$ cat config.mk
export PLATFORM = asap7
export DESIGN_NAME = simple_480p_timing_flat
export DESIGN_NICKNAME = d
export VERILOG_FILES = /design/src/rtl/simple_480p_timing_if.sv /design/src/rtl/simple_480p_timing.sv /design/src/flat_wrapper.sv
export SDC_FILE = /design/constraint.sdc
export NUM_CORES = 1
export LEC_CHECK = 0
export BUFFER_PORTS_ARGS = -buffer_cell BUFx4_ASAP7_75t_R
export CORE_MARGIN = 1.5
export CORE_UTILIZATION = 60
export CORNER = BC
export DETAILED_ROUTE_END_ITERATION = 7
export GPL_ROUTABILITY_DRIVEN = 0
export HOLD_SLACK_MARGIN = 15.0
export PLACE_DENSITY_LB_ADDON = 0.08
export SYNTH_ARGS = -nofsm -noshare
export SYNTH_HDL_FRONTEND = slang
export SYNTH_SLANG_ARGS = --single-unit
$ cat constraint.sdc
# times in ps, capacitances in fF
create_clock -name clk_pix -period 500 [get_ports clk_pix]
set_clock_uncertainty 15 [all_clocks]
set_input_delay 100 -clock clk_pix [delete_from_list [all_inputs] [get_ports clk_pix]]
set_output_delay 100 -clock clk_pix [all_outputs]
set_load 5 [all_outputs]
$ cat src/rtl/simple_480p_timing_if.sv
// Raster timing bundle from the 480p timing generator to the pixel
// source and TMDS encoder.
interface simple_480p_timing_if;
  logic [9:0] screen_x;
  logic [9:0] screen_y;
  logic       hsync;
  logic       vsync;
  logic       data_enable;
  logic       line_start;
  logic       frame_start;

  modport master (
    output screen_x, screen_y,
    output hsync, vsync,
    output data_enable,
    output line_start, frame_start
  );

  modport slave (
    input screen_x, screen_y,
    input hsync, vsync,
    input data_enable,
    input line_start, frame_start
  );
endinterface

$ cat src/rtl/simple_480p_timing.sv
// Free-running 640x480@60 raster generator in the pixel clock domain.
// All decodes are registered from the next coordinate so they align with it.
module simple_480p_timing #(
  parameter int H_ACTIVE    = 640,
  parameter int H_FRONT     = 16,
  parameter int H_SYNC      = 96,
  parameter int H_BACK      = 48,
  parameter int V_ACTIVE    = 480,
  parameter int V_FRONT     = 10,
  parameter int V_SYNC      = 2,
  parameter int V_BACK      = 33,
  parameter bit SYNC_ACTIVE = 1'b0
) (
  input  logic clk_pix,
  input  logic rst_pix,
  simple_480p_timing_if.master vid
);

  localparam int H_TOTAL = H_ACTIVE + H_FRONT + H_SYNC + H_BACK;
  localparam int V_TOTAL = V_ACTIVE + V_FRONT + V_SYNC + V_BACK;

  localparam logic [9:0] H_LAST = 10'(H_TOTAL - 1);
  localparam logic [9:0] V_LAST = 10'(V_TOTAL - 1);
  localparam logic [9:0] H_ACT  = 10'(H_ACTIVE);
  localparam logic [9:0] V_ACT  = 10'(V_ACTIVE);
  localparam logic [9:0] HS_BEG = 10'(H_ACTIVE + H_FRONT);
  localparam logic [9:0] HS_END = 10'(H_ACTIVE + H_FRONT + H_SYNC - 1);
  localparam logic [9:0] VS_BEG = 10'(V_ACTIVE + V_FRONT);
  localparam logic [9:0] VS_END = 10'(V_ACTIVE + V_FRONT + V_SYNC - 1);

  if (H_TOTAL > 1024 || V_TOTAL > 1024) begin : g_size_chk
    $error("raster totals exceed 10-bit counters");
  end

  logic [9:0] x_nxt;
  logic [9:0] y_nxt;
  logic       h_wrap;
  logic       hs_nxt;
  logic       vs_nxt;
  logic       de_nxt;

  always_comb begin
    h_wrap = (vid.screen_x == H_LAST);
    x_nxt  = h_wrap ? 10'd0 : vid.screen_x + 10'd1;
    y_nxt  = vid.screen_y;
    if (h_wrap) begin
      y_nxt = (vid.screen_y == V_LAST) ? 10'd0 : vid.screen_y + 10'd1;
    end
    hs_nxt = (x_nxt >= HS_BEG) && (x_nxt <= HS_END);
    vs_nxt = (y_nxt >= VS_BEG) && (y_nxt <= VS_END);
    de_nxt = (x_nxt < H_ACT) && (y_nxt < V_ACT);
  end

  always_ff @(posedge clk_pix or negedge rst_pix) begin
    if (!rst_pix) begin
      vid.screen_x    <= H_LAST;
      vid.screen_y    <= V_LAST;
      vid.hsync       <= !SYNC_ACTIVE;
      vid.vsync       <= !SYNC_ACTIVE;
      vid.data_enable <= 1'b0;
      vid.line_start  <= 1'b0;
      vid.frame_start <= 1'b0;
    end else begin
      vid.screen_x    <= x_nxt;
      vid.screen_y    <= y_nxt;
      vid.hsync       <= hs_nxt ? SYNC_ACTIVE : !SYNC_ACTIVE;
      vid.vsync       <= vs_nxt ? SYNC_ACTIVE : !SYNC_ACTIVE;
      vid.data_enable <= de_nxt;
      vid.line_start  <= (x_nxt == 10'd0);
      vid.frame_start <= (x_nxt == 10'd0) && (y_nxt == 10'd0);
    end
  end

endmodule

$ cat src/flat_wrapper.sv
// flat-port wrapper written by rule: the top's interface ports become plain ports
module simple_480p_timing_flat 
#(
  parameter int H_ACTIVE    = 640,
  parameter int H_FRONT     = 16,
  parameter int H_SYNC      = 96,
  parameter int H_BACK      = 48,
  parameter int V_ACTIVE    = 480,
  parameter int V_FRONT     = 10,
  parameter int V_SYNC      = 2,
  parameter int V_BACK      = 33,
  parameter bit SYNC_ACTIVE = 1'b0
)
  (clk_pix, rst_pix, vid_screen_x, vid_screen_y, vid_hsync, vid_vsync, vid_data_enable, vid_line_start, vid_frame_start);
  simple_480p_timing_if vid_i ();
  input  logic clk_pix;
  input  logic rst_pix;
  output wire logic [$bits(vid_i.screen_x)-1:0] vid_screen_x;
  output wire logic [$bits(vid_i.screen_y)-1:0] vid_screen_y;
  output wire logic [$bits(vid_i.hsync)-1:0] vid_hsync;
  output wire logic [$bits(vid_i.vsync)-1:0] vid_vsync;
  output wire logic [$bits(vid_i.data_enable)-1:0] vid_data_enable;
  output wire logic [$bits(vid_i.line_start)-1:0] vid_line_start;
  output wire logic [$bits(vid_i.frame_start)-1:0] vid_frame_start;
  assign vid_screen_x = vid_i.screen_x;
  assign vid_screen_y = vid_i.screen_y;
  assign vid_hsync = vid_i.hsync;
  assign vid_vsync = vid_i.vsync;
  assign vid_data_enable = vid_i.data_enable;
  assign vid_line_start = vid_i.line_start;
  assign vid_frame_start = vid_i.frame_start;
  simple_480p_timing #(.H_ACTIVE(H_ACTIVE), .H_FRONT(H_FRONT), .H_SYNC(H_SYNC), .H_BACK(H_BACK), .V_ACTIVE(V_ACTIVE), .V_FRONT(V_FRONT), .V_SYNC(V_SYNC), .V_BACK(V_BACK), .SYNC_ACTIVE(SYNC_ACTIVE)) u_core (.clk_pix(clk_pix), .rst_pix(rst_pix), .vid(vid_i));
endmodule
==> impl_metrics.toml, run 1 <==
[run_status]
status = "complete, no violations"

[finish]
final_core_util_pct = 76.1
synthToLayoutAreaGrowth_pct = 21.7
nets = 192
drive_gt1_share_pct = 30.7
antenna_cells = 0
fillers = 159

[pwr]
power.share.sequential_pct = 56.4
finalPower_mw = 0.0819
power.leakage_nw = 13.7
p_int_mw = 0.0572
peakVddDrop_mv = 2.62
netSwitchingPower_mw = 0.0247
p_clk_share_pct = 39.4
power_density_mw_per_mm2 = 3290
netSwitchingFraction_pct = 30.1
p_comb_share_pct = 4.2

[cts]
h-tree-depth = 1
ctsHoldBuffers = 0
cts_buffers = 3
clockBufferDepth = 2
cts_resized = 0
clkTransAtPathRegs_ps = 28
tritoncts = "built"
clock_latency_ps = 36
cts.sinks = 25
root_buffer = "BUFx2"
cts_setup_buffers = 0

[yosys]
ys_ff_latch = 25
synth.distinct_cells = 32
yosysTopAreaCell = "DFFASRHQNx1"
synth_area_um2 = 20.5
synth_compound_area_share_pct = 9.25
synth-simple-area-share_pct = 24.8
netlist_instances = 143
synthTopCellsByArea = "DFFASRHQNx1 46%, INVx1 7.0%, XNOR2x2 7.0%, OR5x1 4.6%, AND3x1 3.0%"
synth_comb_area_leader = "simple AND/OR/NAND/NOR gates"
ys_seq_area_share_pct = 46.3
yosysWarnings = 1
synth-adder-area-share_pct = 0
synth.avg_cell_area_um2 = 0.143
synthXorXnorAreaFrac_pct = 8.68
synth_flop_cell = "DFFASRHQNx1"
synth_top_area_share_pct = 46.3
async_reset_ff_share_pct = 100

[grt]
grtUsageTotal_pct = 5.88
grt_pass1_wl_um = 603
grt_max_degree = 26
grt_pass1_vias = 1339
overflow = 0

[critical_path]
worst-path-buf-inv = 0
crit_arrival_ps = 298
endpoint_kind = "flop"
path_delay_family = "simple AND/OR/NAND/NOR gates"
path_cells = "OR4x1 > OR5x1 > OR3x1 > OAI21x1 > OA21x2 > AND4x1"
worst_path_largest_cell_delay_ps = 68
critPathMaxFanout = 18
worstSetupStartpointType = "flop"
worstSetupPathType = "flop to flop"
cp.required_ps = 509
cpMaxStageDelayCell = "OR4x1"

[drt]
topRoutingLayerUsed = "M5"
routedLengthm2_um = 125
drt_iter0_markers = 68
via_count = 1429
drc = 0
avgRoutedWirePerCell_um = 1.58
via_per_inst = 6.19
m4RoutedLength_um = 39
first_pass_iters = 2
dr_wl_m3_um = 189
postRouteAntennaNets = 0
drt-total-wl_um = 364

[timing]
tightest_slew_ps = 103
final_max_slew_viol_count = 0
rsz0062_at_grt = "false"
hold_viol_final = 0
setup_ws_ps = 211
setup_tns_ps = 0
max_slew_margin_pct = 67.7
fmax_ghz = 3.46
period_needed_ps = 289
finalCritPeriodShare_pct = 57.8
setup_viol = 0

[place]
dp_hpwl_um = 287
dp_slack_ps = 216
io_buffers = 26

[die]
core_area_um2 = 32.8
chipHeight_um = 8.84
ioPinCount = 27
rows = 21
start_util_pct = 62.5
die-area_um2 = 78.2
die_x_um = 8.84

[flow_run]
drv_cap = 0

[hold_path]
min_path_type = "flop to flop"
## per-stage QoR
step | hold slack, ps | instance area [µm²] | std cells
2_1_floorplan | 25.7 | 21.5 | 167
3_3_place_gp | 27.1 | 24.6 | 227
3_5_place_dp | 28.8 | 24.6 | 227
4_1_cts | 26.2 | 24.9 | 231
5_1_grt | 27.4 | 24.9 | 231
6_report | 26.4 | 24.9 | 231
## flip-flops by register name, summed over array words and instances (netlist names)
name                    count
u_core.vid.line_start       1
u_core.vid.hsync            1
u_core.vid.vsync            1
u_core.vid.frame_start      1
u_core.vid.screen_x        10
u_core.vid.screen_y        10
u_core.vid.data_enable      1
## layout make-up
type                       instances  area (µm²)  share of cell area [%]
inverter                          33        1.44                    5.79
multi-input combinational         76        8.75                    35.1
sequential                        25        9.48                    38.0
tie                               25        1.09                    4.39
timing repair buffer              26        2.65                    10.6
tap                               42        1.22                    4.91
clock buffer                       4       0.292                    1.17
## metal layers
metal  up-vias  global-route usage (%)
M1         538                       -
M2         773                    12.3
M3         101                    12.3
M4          17                    2.32
M5           0                    1.63
M6           0                       0
M7           -                       0
## power groups by stage
| stage | Combinational [mW] | Sequential, mW | Clock [mW] |
|---|---|---|---|
| floorplan | 0.00148 | 0.0478 | 0 |
| global placement | 0.00339 | 0.0478 | 0 |
| detailed placement | 0.00340 | 0.0478 | 0 |
| CTS | 0.00340 | 0.0462 | 0.0329 |
| global route | 0.00379 | 0.0462 | 0.0350 |
| finish | 0.00345 | 0.0462 | 0.0322 |
## cells in the final DEF, fill, tap and decap left out, drive strengths merged
| cell | count |
|---|---|
| AND2 | 2 |
| NOR2 | 3 |
| OR4 | 7 |
| BUF | 30 |
| OR3 | 9 |
| INV | 33 |
| OR5 | 8 |
| OA21 | 2 |
| OA211 | 1 |
| AO22 | 1 |
| AOI211 | 2 |
| AND4 | 4 |
| TIEHI | 25 |
| AND5 | 1 |
| AND3 | 7 |
| XOR2 | 1 |
| NAND2 | 4 |
| AOI21 | 1 |
| AO21 | 2 |
| OR2 | 5 |
| AO211 | 1 |
| OAI21 | 3 |
| XNOR2 | 10 |
| DFFASRHQN | 25 |
| OA31 | 1 |
| NOR3 | 1 |
## worst reg2reg max path: cells and delay by family (launching register included)
family | cells | stage delay (ps)
and+or+nand+nor | 4 | 176
AOI/OAI and AO/OA | 2 | 30
DFF | 1 | 57
## cell families (layout without fill, tap and decap cells)
kind of cell | count (synthesis) | count (layout)
AND/OR/NAND/NOR | 51 | 51
other | 1 | 25
XOR/XNOR | 11 | 11
AO/OA/AOI/OAI | 14 | 14
buffers and inverters | 41 | 63
flip-flops | 25 | 25
## final timing paths
| check | slack (ps) | cells past startpoint | start | to |
|---|---|---|---|---|
| setup / recovery | 211 | 6 | u_core.vid.screen_x[0] | u_core.vid.frame_start |
| hold / removal | 26 | 0 | u_core.vid.screen_x[0] | u_core.vid.screen_x[0] |
| setup reg to reg | 211 | 6 | u_core.vid.screen_x[0] | u_core.vid.frame_start |
| hold reg to reg | 26 | 0 | u_core.vid.screen_x[0] | u_core.vid.screen_x[0] |
| max in group asynchronous | 385 | 1 | rst_pix | u_core.vid.screen_x[9] |
| min in group asynchronous | 53 | 1 | rst_pix | u_core.vid.screen_y[8] |
## Yosys cell counts, types with 2 or more instances
master       count
BUFx2            3
AO21x1           2
AOI211x1         2
NAND2x1          4
OA21x2           2
INVx1           33
OR2x2            5
OR4x1            3
OAI21x1          3
NOR2x1           3
OR4x2            4
BUFx3            3
AND3x1           7
DFFASRHQNx1     25
XNOR2x2          9
AND4x1           4
AND2x2           2
OR3x1            7
BUFx6f           2
OR5x1            8
Note: power is estimated with default switching activity, not from simulation.
==> inputs of run 2 (changes only) <==
Settings changed: CORE_UTILIZATION 60 to 51.
Clock period 500 ps to 260 ps, I/O delays scaled along.
==> impl_metrics.toml, run 2 (same netlist as run 1, synthesis figures left out) <==
[critical_path]
critPathMaxFanout = 8
cp.required_ps = 272
worstSetupPathType = "flop to flop"
worst_path_largest_cell_delay_ps = 52
rrSetupSlack_ps = 11
cpMaxStageDelayCell = "DFFASRHQNx1"
path_cells = "INVx1 > OR5x1 > BUFx3 > NOR2x1 > AO211x2 > AND4x1 > AND4x1"
path_delay_family = "simple AND/OR/NAND/NOR gates"
r2r-end = "u_core.vid.frame_start"
worst-path-buf-inv = 2
endpoint_kind = "flop"
r2r_cells = 7
rr_startpoint = "u_core.vid.screen_x[7]"
crit_arrival_ps = 261
worstSetupStartpointType = "flop"
cp_common_cell = "AND4x1"

[drt]
first_pass_iters = 2
drt_iter0_markers = 11
via_per_inst = 5.83
drt-total-wl_um = 392
avgRoutedWirePerCell_um = 1.57
postRouteAntennaNets = 0
drc = 0
via_count = 1452

[grt]
grt_pass1_vias = 1408
grt_pass1_wl_um = 641
overflow = 0
m2_usage_pct = 11.2
grt.busiest_layer = "M3"
grt_util_m3_pct = 12.4
use_m4_pct = 2.05
grtUsageTotal_pct = 5.61
grt_max_degree = 26

[timing]
setup_viol = 0
final_max_slew_viol_count = 0
setup_ws_ps = 10.9
period_needed_ps = 249
max_slew_margin_pct = 83.3
finalCritPeriodShare_pct = 95.8
rsz0062_at_grt = "false"
tightest_slew_ps = 53.5
setup_tns_ps = 0
fmax_ghz = 4.01
hold_viol_final = 0

[cts]
h-tree-depth = 1
clkTransAtPathRegs_ps = 31
ctsHoldBuffers = 1
cts_resized = 0
cts_setup_buffers = 0
root_buffer = "BUFx2"
tritoncts = "built"
cts.sinks = 25
clock_latency_ps = 37
clockBufferDepth = 2
cts_buffers = 3

[pwr]
power.leakage_nw = 15.6
peakVddDrop_mv = 2.76
power_density_mw_per_mm2 = 6070
p_int_mw = 0.110
power.share.sequential_pct = 55.8
netSwitchingFraction_pct = 30.7
p_comb_share_pct = 4.4
p_clk_share_pct = 39.8
netSwitchingPower_mw = 0.0490

[place]
io_buffers = 26
dp_hpwl_um = 314
dpl.cell_count = 244
dp_slack_ps = 15.2

[finish]
top_regs = "u_core.vid.screen_x (10), u_core.vid.screen_y (10)"
layout_common_cells = "33 x INVx1, 26 x BUFx4, 25 x DFFASRHQNx1, 25 x TIEHIx1, 13 x BUFx3"
synthToLayoutAreaGrowth_pct = 28.2
drive_gt1_share_pct = 35.5
layout_commonest_cell = "INVx1"
antenna_cells = 0
nets = 206
stdcell_count = 249

[die]
chipHeight_um = 9.34
start_util_pct = 52.2
rows = 23
die_x_um = 9.34
core_area_um2 = 39.2
ioPinCount = 27
die-area_um2 = 87.2

[hold_path]
min_path_type = "primary input to asynchronous set/reset pin"

[run_status]
status = "complete, no violations"

[flow_run]
drv_cap = 0
-- run 2: worst reg2reg max path: cells and delay by family, from the launching register on --
family          cells  stage delay (ps)
buf+inv             2               38
flops               1               52
compound gates      1               30
simple gates        4              104
-- run 2: power by group through the flow --
| stage | registers, mW | clock network [mW] | logic, mW |
|---|---|---|---|
| 2_1_floorplan | 0.0919 | 0 | 0.00283 |
| 3_3_place_gp | 0.0919 | 0 | 0.00655 |
| 3_5_place_dp | 0.0919 | 0 | 0.00664 |
| 4_1_cts | 0.0889 | 0.0643 | 0.00697 |
| 5_1_grt | 0.0889 | 0.0672 | 0.00759 |
| 6_report | 0.0889 | 0.0635 | 0.00701 |
-- run 2: per-stage QoR --
step	hold slack (ps)	instance area (µm²)	power (mW)	utilization (%)
after floorplan	11.2	21.5	0.0947	-
after global placement	30.4	25.9	0.0984	66.0
after detailed placement	31.3	25.9	0.0985	66.0
after CTS	17.5	26.3	0.160	66.9
after global routing	16.0	26.3	0.164	66.9
final	17.0	26.3	0.159	66.9
-- run 2: area by class of cell --
class / instances / area [µm²]
clock buffer: 4 / 0.292
fill: 228 / 13.0
sequential: 25 / 9.48
inverter: 33 / 1.44
tap: 46 / 1.34
multi-input combinational: 76 / 8.75
timing repair buffer: 40 / 3.86
tie: 25 / 1.09
-- run 2: how the worst max path moves through the flow --
| stage | startpoint | to | slack [ps] | cells past startpoint |
|---|---|---|---|---|
| after floorplan | u_core.vid.screen_x[0] | u_core.vid.frame_start | 12 | 7 |
| after global placement | u_core.vid.screen_x[7] | u_core.vid.frame_start | 21 | 7 |
| after detailed placement | u_core.vid.screen_x[7] | u_core.vid.frame_start | 15 | 7 |
| after CTS | u_core.vid.screen_x[7] | u_core.vid.frame_start | 12 | 7 |
| after global routing | u_core.vid.screen_x[7] | u_core.vid.frame_start | 5 | 7 |
| final | u_core.vid.screen_x[7] | u_core.vid.frame_start | 11 | 7 |
-- run 2: metal layers --
layer  wire, µm  vias up  share of wire, %
M7            0        -                 0
M6            0        0                 0
M5            8        0               2.0
M4           29       18               7.4
M3          218       78                56
M2          135      791                34
M1            -      565                 -
